File: src/rtl/sys_led_scanner_pkg.sv
// Shared definitions for the SYS LED/debug scanner: scan states, select width
// and the manual-select range test.
package sys_led_scanner_pkg;

  localparam int SYS_SEL_W = 8;

  typedef enum logic [1:0] {
    ST_MANUAL = 2'd0,
    ST_AUTO   = 2'd1,
    ST_FROZEN = 2'd2
  } scan_state_e;

  // True when a manual select addresses an existing channel (no modulo folding).
  function automatic logic sel_in_range(input logic [SYS_SEL_W-1:0] sel,
                                        input int unsigned ch_count);
    return ({24'd0, sel} < ch_count);
  endfunction

endpackage

File: src/rtl/sys_dwell_counter.sv
// Dwell counter for auto-scan: counts 0..DWELL-1 while enabled, tick marks the last
// cycle of a dwell. clr makes the current cycle count as zero.
module sys_dwell_counter #(
  parameter int DWELL = 4
) (
  input  logic clk,
  input  logic reset,
  input  logic en,
  input  logic clr,
  output logic tick
);

  localparam int CNT_W = (DWELL > 1) ? $clog2(DWELL) : 1;
  localparam logic [CNT_W-1:0] LAST_CNT = CNT_W'(DWELL - 1);

  logic [CNT_W-1:0] count_r;
  logic [CNT_W-1:0] count_eff_s;

  // Effective count this cycle and the end-of-dwell pulse.
  always_comb begin
    count_eff_s = count_r;
    tick        = 1'b0;
    if (clr) begin
      count_eff_s = {CNT_W{1'b0}};
    end else begin
      count_eff_s = count_r;
    end
    if (en && (count_eff_s == LAST_CNT)) begin
      tick = 1'b1;
    end else begin
      tick = 1'b0;
    end
  end

  // Count register: advances when enabled, clears on request, otherwise holds.
  always_ff @(posedge clk) begin
    if (reset) begin
      count_r <= {CNT_W{1'b0}};
    end else if (en) begin
      count_r <= tick ? {CNT_W{1'b0}} : (count_eff_s + CNT_W'(1));
    end else if (clr) begin
      count_r <= {CNT_W{1'b0}};
    end
  end

endmodule

File: src/rtl/sys_led_scanner.sv
// LED/debug output selector: captures CH_COUNT debug channels and shows one on the
// board LEDs, either manually selected or auto-scanned, with a freeze hold.
module sys_led_scanner
  import sys_led_scanner_pkg::*;
#(
  parameter int CH_COUNT = 8,
  parameter int DATA_W   = 27,
  parameter int DWELL    = 4
) (
  input  logic                       SYS_clk,
  input  logic                       SYS_reset,
  input  logic                       SYS_mode,
  input  logic                       SYS_freeze,
  input  logic [SYS_SEL_W-1:0]       SYS_output_sel,
  input  logic [CH_COUNT*DATA_W-1:0] SYS_ch_data,
  input  logic [CH_COUNT-1:0]        SYS_ch_valid,
  output logic [DATA_W-1:0]          SYS_leds,
  output logic                       SYS_leds_valid,
  output logic [SYS_SEL_W-1:0]       SYS_cur_ch
);

  localparam int SEL_W = $clog2(CH_COUNT);
  localparam logic [SEL_W-1:0] LAST_CH = SEL_W'(CH_COUNT - 1);

  scan_state_e          state_r;
  scan_state_e          state_next_s;
  logic [DATA_W-1:0]    cap_r [CH_COUNT];
  logic [SEL_W-1:0]     pos_r;
  logic [SEL_W-1:0]     pos_next_s;
  logic [SEL_W-1:0]     start_ch_s;
  logic [SEL_W-1:0]     sel_idx_s;
  logic                 sel_ok_s;
  logic                 scan_en_s;
  logic                 scan_clr_s;
  logic                 dwell_tick_s;
  logic [DATA_W-1:0]    leds_next_s;
  logic                 leds_valid_next_s;
  logic [SYS_SEL_W-1:0] cur_ch_next_s;

  assign sel_ok_s  = sel_in_range(SYS_output_sel, CH_COUNT);
  assign sel_idx_s = SYS_output_sel[SEL_W-1:0];

  sys_dwell_counter #(.DWELL(DWELL)) u_dwell (
    .clk   (SYS_clk),
    .reset (SYS_reset),
    .en    (scan_en_s),
    .clr   (scan_clr_s),
    .tick  (dwell_tick_s)
  );

  // Next state, dwell control and the channel the scan shows this cycle.
  always_comb begin
    state_next_s = state_r;
    scan_en_s    = 1'b0;
    scan_clr_s   = 1'b0;
    start_ch_s   = pos_r;
    if (SYS_freeze) begin
      state_next_s = ST_FROZEN;
    end else if (!SYS_mode) begin
      state_next_s = ST_MANUAL;
      scan_clr_s   = 1'b1;
    end else begin
      state_next_s = ST_AUTO;
      scan_en_s    = 1'b1;
      case (state_r)
        ST_MANUAL: start_ch_s = sel_ok_s ? sel_idx_s : {SEL_W{1'b0}};
        ST_FROZEN: begin
          start_ch_s = pos_r;
          scan_clr_s = 1'b1;
        end
        ST_AUTO:   start_ch_s = pos_r;
        default:   start_ch_s = {SEL_W{1'b0}};
      endcase
    end
  end

  // Display values and scan position for the coming edge.
  always_comb begin
    leds_next_s       = SYS_leds;
    leds_valid_next_s = SYS_leds_valid;
    cur_ch_next_s     = SYS_cur_ch;
    pos_next_s        = pos_r;
    if (SYS_freeze) begin
      leds_next_s       = SYS_leds;
      leds_valid_next_s = SYS_leds_valid;
      cur_ch_next_s     = SYS_cur_ch;
      pos_next_s        = pos_r;
    end else if (!SYS_mode) begin
      leds_next_s       = sel_ok_s ? cap_r[sel_idx_s] : {DATA_W{1'b0}};
      leds_valid_next_s = sel_ok_s;
      cur_ch_next_s     = SYS_output_sel;
      // Track the manual channel so a later auto entry via freeze starts there.
      pos_next_s        = sel_ok_s ? sel_idx_s : {SEL_W{1'b0}};
    end else begin
      leds_next_s       = cap_r[start_ch_s];
      leds_valid_next_s = 1'b1;
      cur_ch_next_s     = SYS_SEL_W'(start_ch_s);
      if (dwell_tick_s) begin
        pos_next_s = (start_ch_s == LAST_CH) ? {SEL_W{1'b0}} : (start_ch_s + SEL_W'(1));
      end else begin
        pos_next_s = start_ch_s;
      end
    end
  end

  // State register.
  always_ff @(posedge SYS_clk) begin
    if (SYS_reset) begin
      state_r <= ST_MANUAL;
    end else begin
      state_r <= state_next_s;
    end
  end

  // Capture registers, scan position and registered LED outputs.
  always_ff @(posedge SYS_clk) begin
    if (SYS_reset) begin
      pos_r          <= {SEL_W{1'b0}};
      SYS_leds       <= {DATA_W{1'b0}};
      SYS_leds_valid <= 1'b0;
      SYS_cur_ch     <= {SYS_SEL_W{1'b0}};
    end else begin
      pos_r          <= pos_next_s;
      SYS_leds       <= leds_next_s;
      SYS_leds_valid <= leds_valid_next_s;
      SYS_cur_ch     <= cur_ch_next_s;
    end
    for (int k = 0; k < CH_COUNT; k++) begin
      if (SYS_reset) begin
        cap_r[k] <= {DATA_W{1'b0}};
      end else if (!SYS_freeze && SYS_ch_valid[k]) begin
        cap_r[k] <= SYS_ch_data[k*DATA_W +: DATA_W];
      end
    end
  end

endmodule

File: config.mk
export PLATFORM = ihp-sg13g2
export DESIGN_NAME = sys_led_scanner
export DESIGN_NICKNAME = d
export VERILOG_FILES = /design/src/rtl/sys_led_scanner_pkg.sv /design/src/rtl/sys_dwell_counter.sv /design/src/rtl/sys_led_scanner.sv
export SDC_FILE = /design/constraint.sdc
export NUM_CORES = 1
export LEC_CHECK = 0
export BUFFER_PORTS_ARGS = -buffer_cell sg13g2_buf_2
export CAP_MARGIN = 0
export CORE_MARGIN = 18
export CORE_UTILIZATION = 52
export DETAILED_ROUTE_END_ITERATION = 8
export HOLD_SLACK_MARGIN = 0.03
export PLACE_DENSITY = 0.85
export SYNTH_ARGS = -nofsm -noshare
export SYNTH_HDL_FRONTEND = slang
export SYNTH_SLANG_ARGS = --single-unit
export TNS_END_PERCENT = 20
File: constraint.sdc
create_clock -name SYS_clk -period 1.4 [get_ports SYS_clk]
set_clock_uncertainty 0.2 [all_clocks]
set_input_delay 0.07 -clock SYS_clk [delete_from_list [all_inputs] [get_ports SYS_clk]]
set_output_delay 0.07 -clock SYS_clk [all_outputs]
set_load 0.03 [all_outputs]
==> results of run 1 <==
[critical path, delay by kind of cell, from the launching register on]
| kind | cells | cell delay [ns] |
|---|---|---|
| compound gates | 4 | 0.67 |
| xor+xnor | 1 | 0.18 |
| buf+inv | 4 | 0.50 |
| flops | 1 | 0.21 |
[layer usage]
layer,vias to the layer above,share of wire
Metal2,8130,0.41
Metal3,1855,0.41
Metal5,-,0.0090
Metal4,103,0.17
Metal1,7130,-
[worst max path at each step]
stage	start	to	slack, ns	cells past startpoint
floorplan	SYS_output_sel[4]	SYS_leds[10]$_SDFFE_PP0N_	-0.11	10
global placement	SYS_output_sel[4]	SYS_leds[15]$_SDFFE_PP0N_	-0.41	10
detailed placement	SYS_output_sel[4]	SYS_leds[15]$_SDFFE_PP0N_	-0.43	10
CTS	state_r[1]$_SDFF_PP0_	SYS_leds[16]$_SDFFE_PP0N_	-0.31	9
global route	state_r[0]$_SDFF_PP0_	SYS_leds[11]$_SDFFE_PP0N_	-0.59	9
finish	state_r[0]$_SDFF_PP0_	SYS_leds[11]$_SDFFE_PP0N_	-0.54	9
[per-stage QoR]
stage	setup WS [ns]	std cells	total power (µW)	hold WS (ns)
after floorplan	-0.111	1726	11700	-0.0344
after global placement	-0.406	2141	12500	0.0304
after global routing	-0.594	2454	20800	0.0717
final	-0.537	2454	20500	0.0959
after CTS	-0.314	2444	20000	0.0311
after detailed placement	-0.428	2142	12500	0.0335
[cell usage in the layout (no fill, tap or decap), types with 14 or more instances in the layout]
| cell | n |
|---|---|
| nand2_1 | 222 |
| mux2_1 | 107 |
| a221oi_1 | 83 |
| buf_1 | 143 |
| inv_1 | 30 |
| dfrbpq_1 | 257 |
| buf_8 | 84 |
| and2_1 | 38 |
| mux4_1 | 54 |
| tiehi | 259 |
| dlygate4sd3_1 | 245 |
| mux2_2 | 28 |
| nor2_1 | 15 |
| buf_4 | 14 |
| buf_16 | 60 |
| buf_2 | 316 |
| nand2b_1 | 224 |
| o21ai_1 | 230 |
[state kept, by name (all words and copies together) (netlist names)]
name / cells
u_dwell.count_r: 2
pos_r: 3
SYS_leds: 27
SYS_cur_ch: 8
state_r: 2
SYS_leds_valid: 1
cap_r: 216
[kinds of logic after synthesis]
logic type	after synthesis	share of synthesized area
buf+inv	166	0.0640
simple gates	520	0.161
compound gates	330	0.129
mux	189	0.170
xor+xnor	3	0.00163
flops	259	0.474
other cells	1	0.000271
[repair_timing]
| action | in CTS | in global routing |
|---|---|---|
| setup endpoints to repair | 34 | 114 |
| setup buffers | 5 | 11 |
| hold buffers | 247 | 0 |
| endpoints found under the hold margin | 232 | 0 |
| pin swaps | 22 | 25 |
| resized for setup | 23 | 18 |
[layout make-up]
type                       instances  area share
timing repair buffer             814       0.269
tie                              259      0.0470
inverter                          30     0.00409
sequential                       259       0.318
clock buffer                      50      0.0518
multi-input combinational       1042       0.310
[where the power goes]
| part | switching, µW | internal, µW |
|---|---|---|
| logic | 1080 | 1350 |
| registers | 305 | 10500 |
| clock network | 2550 | 4710 |
| total | 3930 | 16500 |
==> flow_summary.json, run 1 <==
{
  "outcome": "complete, but fails checks",
  "violations": "negative setup slack",
  "synth-seq-cells": 259,
  "pin_count": 272,
  "slowest_stage": "a221oi_1",
  "critPathMostFrequentCell": "buf_1",
  "worst_pin_slew_ns": 0.286,
  "slowest_delay_ns": 0.26,
  "synthDominantCellAreaShare": 0.474,
  "end_kind": "register",
  "use_metal3": 0.258,
  "drv_slew": 0,
  "crit_path_max_fanout": 4,
  "place_hpwl_mm": 57.4,
  "crit_chain": "xor2_1 -> buf_1 -> o21ai_1 -> buf_1 -> a21oi_2 -> buf_8 -> buf_1 -> a221oi_1 -> a221oi_1",
  "fill_cells": 1633,
  "worstHoldStart": "SYS_ch_data[58]",
  "cts_root_buffer": "buf_8",
  "hold_depth": 4,
  "syn-cell-area_um2": 26800,
  "reg2reg_slack_ns": -0.54,
  "fin_crit_sh": 1.38,
  "num_vias": 17200,
  "synth_most_common_cell": "dfrbpq_1",
  "grt_pass1_wl_mm": 134,
  "wl_metal4_mm": 17.1,
  "overflow": 0,
  "drv_cap": 0,
  "track_usage": 0.173,
  "p_leak_uw": 1.12,
  "synth_common_cells": "dfrbpq_1 (259), o21ai_1 (230), nand2b_1 (224)",
  "clk_pin_slew_ns": 0.03,
  "post-route-min-period_ns": 1.94,
  "wire_per_inst_um": 40.9,
  "cts-buffers-inserted": 42,
  "grt_busiest_layer": "Metal2",
  "synth.distinct_cells": 29,
  "use_metal2": 0.408,
  "fin_ws_ns": -0.537,
  "vias_per_cell": 7.02,
  "core-area_um2": 50500,
  "multi_input_area_um2": 12400,
  "routed_wl_mm": 100,
  "hold_viol": 0,
  "critPathKind": "reg2reg",
  "synth_ff_type": "dfrbpq_1",
  "yosys_warnings": 1,
  "finalSetupTns_ns": -12.92,
  "timing.rr.start": "state_r[0]$_SDFF_PP0_",
  "critPathArrivalTime_ns": 1.87,
  "relSlewSlack": 0.886,
  "cts_sinks": 259,
  "timing.fmax_ghz": 0.516,
  "portBuffers": 271,
  "postSynthCellCount": 1468,
  "place_area_um2": 33400,
  "ff_latch_area_um2": 12700,
  "fp-row-count": 59,
  "cp.required_ns": 1.33,
  "rr_worst_depth": 9,
  "final-setup-viol-count": 44,
  "die_w_um": 263,
  "num_tap_cells": 0,
  "synth_area_per_cell_um2": 18.2,
  "antenna_found_initial": 0,
  "hp-class": "in2reg",
  "finalWeightedCongestion": 0.555,
  "firstDrtPassIters": 5,
  "start_kind": "register",
  "die_y_um": 263,
  "final_util": 0.791,
  "area_delta_synth_final_pct": 49.3,
  "cts-htree-levels": 3,
  "insertion_delay_ns": 0.32,
  "cts_tree": "built",
  "route.antenna.remaining_nets": 0,
  "fin_nets": 2684,
  "ir_worst_vdd_mv": 9.52,
  "power_density_nw_per_um2": 512,
  "min_to": "cap_r[2][4]$_SDFFCE_PN0P_",
  "reg2reg_to": "SYS_leds[11]$_SDFFE_PP0N_",
  "initial_core_util": 0.530,
  "diodes": 0,
  "drtIter0Drc": 2283,
  "rsz0062_at_grt": "true",
  "finalInstanceArea_um2": 40000,
  "clk_path_buf_depth": 3,
  "ys_top_cells_by_area": "dfrbpq_1 (47%), o21ai_1 (7.8%), mux4_1 (7.7%)",
  "grtUsagemetal4": 0.0446,
  "route.detailed.drc": 0,
  "grt_max_degree": 9,
  "grt_pass1_vias": 16200,
  "yosysSeqAreaShare": 0.474,
  "drt-metal2-wl_mm": 41.2,
  "synth_top_cell_by_area": "dfrbpq_1",
  "drv_fanout": 0,
  "metal3RoutedLength_mm": 41.0,
  "dieArea_um2": 69100,
  "drive_gt1_frac": 0.210
}
(Power assumes the default switching activity.)
==> run 2: changes to the inputs <==
- BUFFER_PORTS_ARGS: -buffer_cell sg13g2_buf_2 -> not set
- CORE_UTILIZATION: 52 -> 58
- CTS_BUF_LIST: not set -> sg13g2_buf_8
- DONT_BUFFER_PORTS: not set -> 1
- PLACE_DENSITY: 0.85 -> 0.86
- SYNTH_HIERARCHICAL: not set -> 1
==> run 2 against run 1 <==
- the run ends with negative hold slack, max-fanout violations, negative setup slack unresolved
- critical endpoint is now SYS_leds[8]$_SDFFE_PP0N_
- wire length down 1.8%
- non-clock buffer count is 162 lower
- final cell count shrank 7.0%
- sequential power about the same
- setup slack better by 0.040 ns
- via count down 3.8%
- largest cell class unchanged
- first-iteration DRC count rose by 11%
==> flow_summary.json, run 2 <==
{
  "slowest_delay_ns": 0.23,
  "ir_worst_vdd_mv": 5.91,
  "place_hpwl_mm": 48.6,
  "yosys_warnings": 4,
  "crit_start": "state_r[1]$_SDFF_PP0_",
  "layout_commonest_cell": "dlygate4sd3_1",
  "num_vias": 16600,
  "portBuffers": 0,
  "power_density_nw_per_um2": 459,
  "ys_top_cells_by_area": "dfrbpq_1 (48%), mux2_1 (9.2%), mux4_1 (7.8%)",
  "drv_cap": 0,
  "antenna_found_initial": 0,
  "hp-class": "in2reg",
  "outcome": "complete, but fails checks",
  "synth_common_cells": "dfrbpq_1 (259), nand2_1 (223), o21ai_1 (221)",
  "largest_register_ffs": 216,
  "comb_power_share": 0.130,
  "critPathArrivalTime_ns": 1.81,
  "grt_max_degree": 261,
  "synth.distinct_cells": 35,
  "p_sw_uw": 3440,
  "end_kind": "register",
  "area_delta_synth_final_pct": 46.9,
  "die_y_um": 250,
  "cts-buffers-inserted": 42,
  "clk_path_buf_depth": 3,
  "yosysSeqAreaShare": 0.478,
  "synth_ff_type": "dfrbpq_1",
  "grt_pass1_vias": 14600,
  "timing.fmax_ghz": 0.527,
  "overflow": 0,
  "cts_root_buffer": "buf_8",
  "initial_core_util": 0.587,
  "final-setup-viol-count": 130,
  "worstHoldStart": "SYS_reset",
  "vias_per_cell": 7.26,
  "pwr-share-seq": 0.603,
  "synth_top_cell_by_area": "dfrbpq_1",
  "reg2reg_to": "SYS_leds[8]$_SDFFE_PP0N_",
  "reg2reg_slack_ns": -0.50,
  "dieArea_um2": 62400,
  "num_tap_cells": 0,
  "synth_most_common_cell": "dfrbpq_1",
  "syn-cell-area_um2": 26500,
  "rsz0062_at_grt": "true",
  "critPathMostFrequentCell": "buf_8",
  "power.internal_uw": 14500,
  "fin_crit_sh": 1.35,
  "cts_sinks": 259,
  "post-route-min-period_ns": 1.90,
  "drv_slew": 0,
  "critPathKind": "reg2reg",
  "total_power_uw": 17900,
  "violations": "negative hold slack, max-fanout violations, negative setup slack",
  "pin_count": 272,
  "fin_nets": 2513,
  "routed_wl_mm": 98.4,
  "core-area_um2": 45200,
  "firstDrtPassIters": 5,
  "die_w_um": 250,
  "drv_fanout": 8,
  "drive_gt1_frac": 0.0981,
  "worst_pin_slew_ns": 0.633,
  "diodes": 0,
  "fill_cells": 1218,
  "fp-row-count": 56,
  "insertion_delay_ns": 0.30,
  "hold_ws_ns": -0.0204,
  "synth_area_per_cell_um2": 18.2,
  "hold_viol": 3,
  "largest_registers": "cap_r (216), SYS_leds (27), SYS_cur_ch (8)",
  "crit_buf_inv": 5,
  "finalWeightedCongestion": 0.557,
  "postSynthCellCount": 1458,
  "hold_depth": 3,
  "switching_share": 0.192,
  "cts_tree": "built",
  "cp.required_ns": 1.32,
  "min_to": "cap_r[3][22]$_SDFFCE_PN0P_",
  "wire_per_inst_um": 43.1,
  "synth-seq-cells": 259,
  "route.detailed.drc": 0,
  "track_usage": 0.173,
  "slowest_stage": "a221oi_1",
  "route.antenna.remaining_nets": 0,
  "crit_path_max_fanout": 7,
  "start_kind": "register",
  "cts-htree-levels": 3,
  "timing.rr.start": "state_r[1]$_SDFF_PP0_",
  "synthDominantCellAreaShare": 0.478,
  "rr_worst_depth": 11,
  "layout_common_cells": "dlygate4sd3_1 (409), tiehi (259), dfrbpq_1 (257)",
  "clk_pin_slew_ns": 0.03,
  "top_register": "cap_r",
  "drtIter0Drc": 2528,
  "grt_pass1_wl_mm": 121,
  "crit_chain": "xor2_1 -> buf_2 -> o21ai_1 -> nand3_1 -> buf_4 -> buf_8 -> nor2b_2 -> buf_8 -> buf_8 -> a221oi_1 -> a221oi_1",
  "p_clk_frac": 0.267,
  "fin_ws_ns": -0.497,
  "relSlewSlack": 0.747,
  "p_leak_uw": 0.837,
  "crit_family": "buffers and inverters"
}
-- run 2: cell types whose count changed in the layout (fill, tap and decap cells not counted), sizes merged, moves of 6 or more --
cell         change
buf            -359
dlygate4sd3    +164
dlygate4sd2     +32
and2            -31
a21o            +26
a221oi          -26
a22oi           +25
o21ai            -9
nand2b           -6
-- run 2: cells by family after synthesis --
kind of cell / synth area share
AOI/OAI and AO/OA: 0.136
xor gates and xnor gates: 0.00274
buffers and inverters: 0.0585
DFF: 0.478
muxes: 0.170
other: 0.000547
and+or+nand+nor: 0.154
-- run 2: timing repair --
item	CTS	global route
endpoints found under the hold margin	259	178
hold buffers	365	89
setup endpoints to repair	29	190
pin swaps	32	54
gates resized for setup	14	124
setup buffers	17	18
-- run 2: how the worst max path moves through the flow --
| stage | end | cells after the start |
|---|---|---|
| after detailed placement | SYS_leds[23]$_SDFFE_PP0N_ | 10 |
| after global routing | SYS_leds[11]$_SDFFE_PP0N_ | 12 |
| after CTS | SYS_leds[9]$_SDFFE_PP0N_ | 9 |
| after global placement | SYS_leds[14]$_SDFFE_PP0N_ | 10 |
| after floorplan | SYS_leds[13]$_SDFFE_PP0N_ | 9 |
| final | SYS_leds[8]$_SDFFE_PP0N_ | 11 |
-- run 2: final cells by class --
cell class,instances,area [µm²],share of cell area
Sequential cell,259,12700,0.326
Multi-Input combinational cell,1033,12300,0.317
Timing Repair Buffer,652,10700,0.275
Tie cell,259,1880,0.0482
Clock buffer,49,1160,0.0297
Inverter,30,169,0.00433
Clock inverter,1,10.9,0.000279
-- run 2: power by group through the flow --
stage | logic (µW) | clock network (µW) | registers (µW)
after floorplan | 1070 | 0 | 10700
after global placement | 1200 | 0 | 10800
after detailed placement | 1240 | 0 | 10800
after CTS | 1810 | 4560 | 10700
after global routing | 2430 | 4970 | 10800
final | 2330 | 4780 | 10800
-- run 2: metal layers --
metal   vias up  global-route usage  routed length (µm)
Metal5        -                   0                 205
Metal2     7926               0.454               44200
Metal3     1829               0.233               36900
Metal1     6776                   -                   -
Metal4       39              0.0335               17100
-- run 2: per-stage QoR --
step,cell area (µm²),utilization,setup slack [ns],std cells,TNS [ns]
after global placement,29500,0.652,-0.242,1756,-6.07
final,39000,0.862,-0.497,2283,-20.79
after global routing,39000,0.862,-0.545,2283,-29.34
after detailed placement,29500,0.652,-0.318,1756,-7.45
after floorplan,28500,-,-0.0885,1715,-1.70
after CTS,36800,0.815,-0.275,2188,-6.99
-- run 2: worst reg2reg max path, stage by stage, from the launching register on --
cell	delay [ns]
dfrbpq_2	0.21
xor2_1	0.14
buf_2	0.11
o21ai_1	0.15
nand3_1	0.14
buf_4	0.12
buf_8	0.07
nor2b_2	0.06
buf_8	0.11
buf_8	0.08
a221oi_1	0.09
a221oi_1	0.23
==> run 3: changes to the inputs <==
- CORE_UTILIZATION: 58 -> 68
- PLACE_DENSITY: 0.86 -> 0.94
- SETUP_SLACK_MARGIN: not set -> 0.15
- clock period: 1.4 -> 2.35 ns (I/O delays scaled with it)
==> run 3 against run 2 <==
- critical path depth is 3 lower
- combinational power shrank 43%
- register-to-register slack improved by 0.47 ns
- clock-buffer cell count is the same
- fmax decreased by 20%
- sequential share of layout area is 2.0 points higher
- total power down 40%
- core utilization rose by 8.6 points
- largest power group unchanged
- the flow still finishes with violations (negative hold slack, max-fanout violations, negative setup slack)
- final cell count down 3.3%
- first-iteration DRC count rose by 18%
- clock power decreased by 38%
==> flow_summary.json, run 3 (synthesized netlist as in run 2, its figures left out) <==
{
  "core-area_um2": 38700,
  "critPathKind": "reg2reg",
  "pin_count": 272,
  "portBuffers": 0,
  "dp.cells": 1695,
  "firstDrtPassIters": 5,
  "cts_tree": "built",
  "worst_pin_slew_ns": 0.456,
  "switching_share": 0.201,
  "drive_gt1_frac": 0.0394,
  "cts_sinks": 259,
  "fin_cells": 2207,
  "route.antenna.remaining_nets": 0,
  "start_kind": "register",
  "fp-row-count": 52,
  "comb_power_share": 0.123,
  "multi_input_area_um2": 12300,
  "hp-class": "in2reg",
  "drt-metal2-wl_mm": 44.1,
  "place_area_um2": 27900,
  "largest_register_ffs": 216,
  "drtIter0Drc": 2991,
  "drv_fanout": 1,
  "place_hpwl_mm": 46.2,
  "pwr-share-seq": 0.603,
  "drv_cap": 0,
  "grt_pass1_vias": 14900,
  "p_leak_uw": 0.571,
  "crit_path_max_fanout": 8,
  "num_vias": 17800,
  "die_w_um": 233,
  "area_delta_synth_final_pct": 38.2,
  "drv_slew": 0,
  "routed_wl_mm": 106,
  "power.internal_uw": 8550,
  "largest_registers": "cap_r (216), SYS_leds (27), SYS_cur_ch (8)",
  "fill_cells": 570,
  "layout_common_cells": "dlygate4sd3_1 (456), dfrbpq_1 (259), tiehi (259)",
  "insertion_delay_ns": 0.30,
  "finalInstanceArea_um2": 36600,
  "fin_nets": 2436,
  "vias_per_cell": 8.06,
  "cts-htree-levels": 3,
  "fin_ws_ns": -0.0304,
  "rsz0062_at_grt": "true",
  "final-setup-viol-count": 3,
  "p_clk_frac": 0.274,
  "overflow": 0,
  "die_y_um": 233,
  "total_power_uw": 10700,
  "critPathArrivalTime_ns": 2.30,
  "ff_latch_area_um2": 12700,
  "power_density_nw_per_um2": 292,
  "timing.fmax_ghz": 0.420,
  "dieArea_um2": 54500,
  "end_kind": "register",
  "cts_root_buffer": "buf_8",
  "hold_viol": 36,
  "ir_worst_vdd_mv": 9.59,
  "relSlewSlack": 0.818,
  "antenna_found_initial": 1,
  "grt_pass1_wl_mm": 127,
  "hold_ws_ns": -0.272,
  "post-route-min-period_ns": 2.38,
  "route.detailed.drc": 0,
  "grt_max_degree": 261,
  "clk_path_buf_depth": 3,
  "track_usage": 0.209,
  "outcome": "complete, but fails checks",
  "cts-buffers-inserted": 42,
  "fin_crit_sh": 1.01,
  "top_register": "cap_r",
  "finalWeightedCongestion": 0.559,
  "clk_pin_slew_ns": 0.04,
  "wire_per_inst_um": 48.0,
  "metal3RoutedLength_mm": 35.8,
  "layout_commonest_cell": "dlygate4sd3_1",
  "wl_metal4_mm": 25.0,
  "p_sw_uw": 2150,
  "preCtsSetupSlack_ns": 0.193,
  "initial_core_util": 0.686,
  "num_tap_cells": 0,
  "violations": "negative hold slack, max-fanout violations, negative setup slack",
  "cp.required_ns": 2.27
}
run 3: layer usage:
| layer | global-route usage | vias up | part of all wire |
|---|---|---|---|
| Metal1 | - | 6619 | - |
| Metal2 | 0.537 | 8410 | 0.42 |
| Metal3 | 0.257 | 2593 | 0.34 |
| Metal4 | 0.0833 | 169 | 0.24 |
| Metal5 | 0 | - | 0.010 |
run 3: path summary, 6_finish.rpt:
check,from,end,slack (ns),depth (start not counted)
max,state_r[1]$_SDFF_PP0_,SYS_leds[1]$_SDFFE_PP0N_,-0.03,8
min,SYS_reset,SYS_leds[9]$_SDFFE_PP0N_,-0.27,1
max reg2reg,state_r[1]$_SDFF_PP0_,SYS_leds[1]$_SDFFE_PP0N_,-0.03,8
min reg2reg,cap_r[3][15]$_SDFFCE_PN0P_,cap_r[3][15]$_SDFFCE_PN0P_,0.14,2
run 3: area by class of cell:
cell class / count / area share
Clock buffer: 49 / 0.0315
Clock inverter: 1 / 0.000297
Tie cell: 259 / 0.0513
Inverter: 30 / 0.00460
Multi-Input combinational cell: 1033 / 0.335
Antenna cell: 1 / 0.000149
Sequential cell: 259 / 0.346
Timing Repair Buffer: 575 / 0.231
run 3: metrics by stage:
stage | utilization | hold slack (ns) | TNS (ns)
4_1_cts | 0.900 | -0.270 | 0
5_1_grt | 0.947 | -0.181 | -0.330
6_report | 0.947 | -0.272 | -0.0828
3_5_place_dp | 0.722 | 0.0168 | 0
2_1_floorplan | - | -0.0266 | 0
3_3_place_gp | 0.722 | 0.0145 | 0
run 3: critical path, cell delays in order (launching register included):
cell	delay, ns
dfrbpq_1	0.22
nor4_1	0.24
nand4_1	0.30
nand2_1	0.13
nand2_1	0.09
nor2_1	0.26
buf_1	0.33
a221oi_1	0.20
a221oi_1	0.25
run 3: repair_timing:
item / 4_1_cts / 5_1_grt
endpoints found under the hold margin: 259 / 92
resized for setup: 0 / 6
endpoints found under the setup margin: 0 / 24
hold buffers: 350 / 107
setup buffers: 0 / 4
run 3: power by group through the flow:
stage | registers (µW) | logic [µW] | clock network [µW]
2_1_floorplan | 6390 | 633 | 0
3_3_place_gp | 6450 | 612 | 0
3_5_place_dp | 6460 | 640 | 0
4_1_cts | 6410 | 997 | 2690
5_1_grt | 6450 | 1350 | 3010
6_report | 6450 | 1320 | 2940
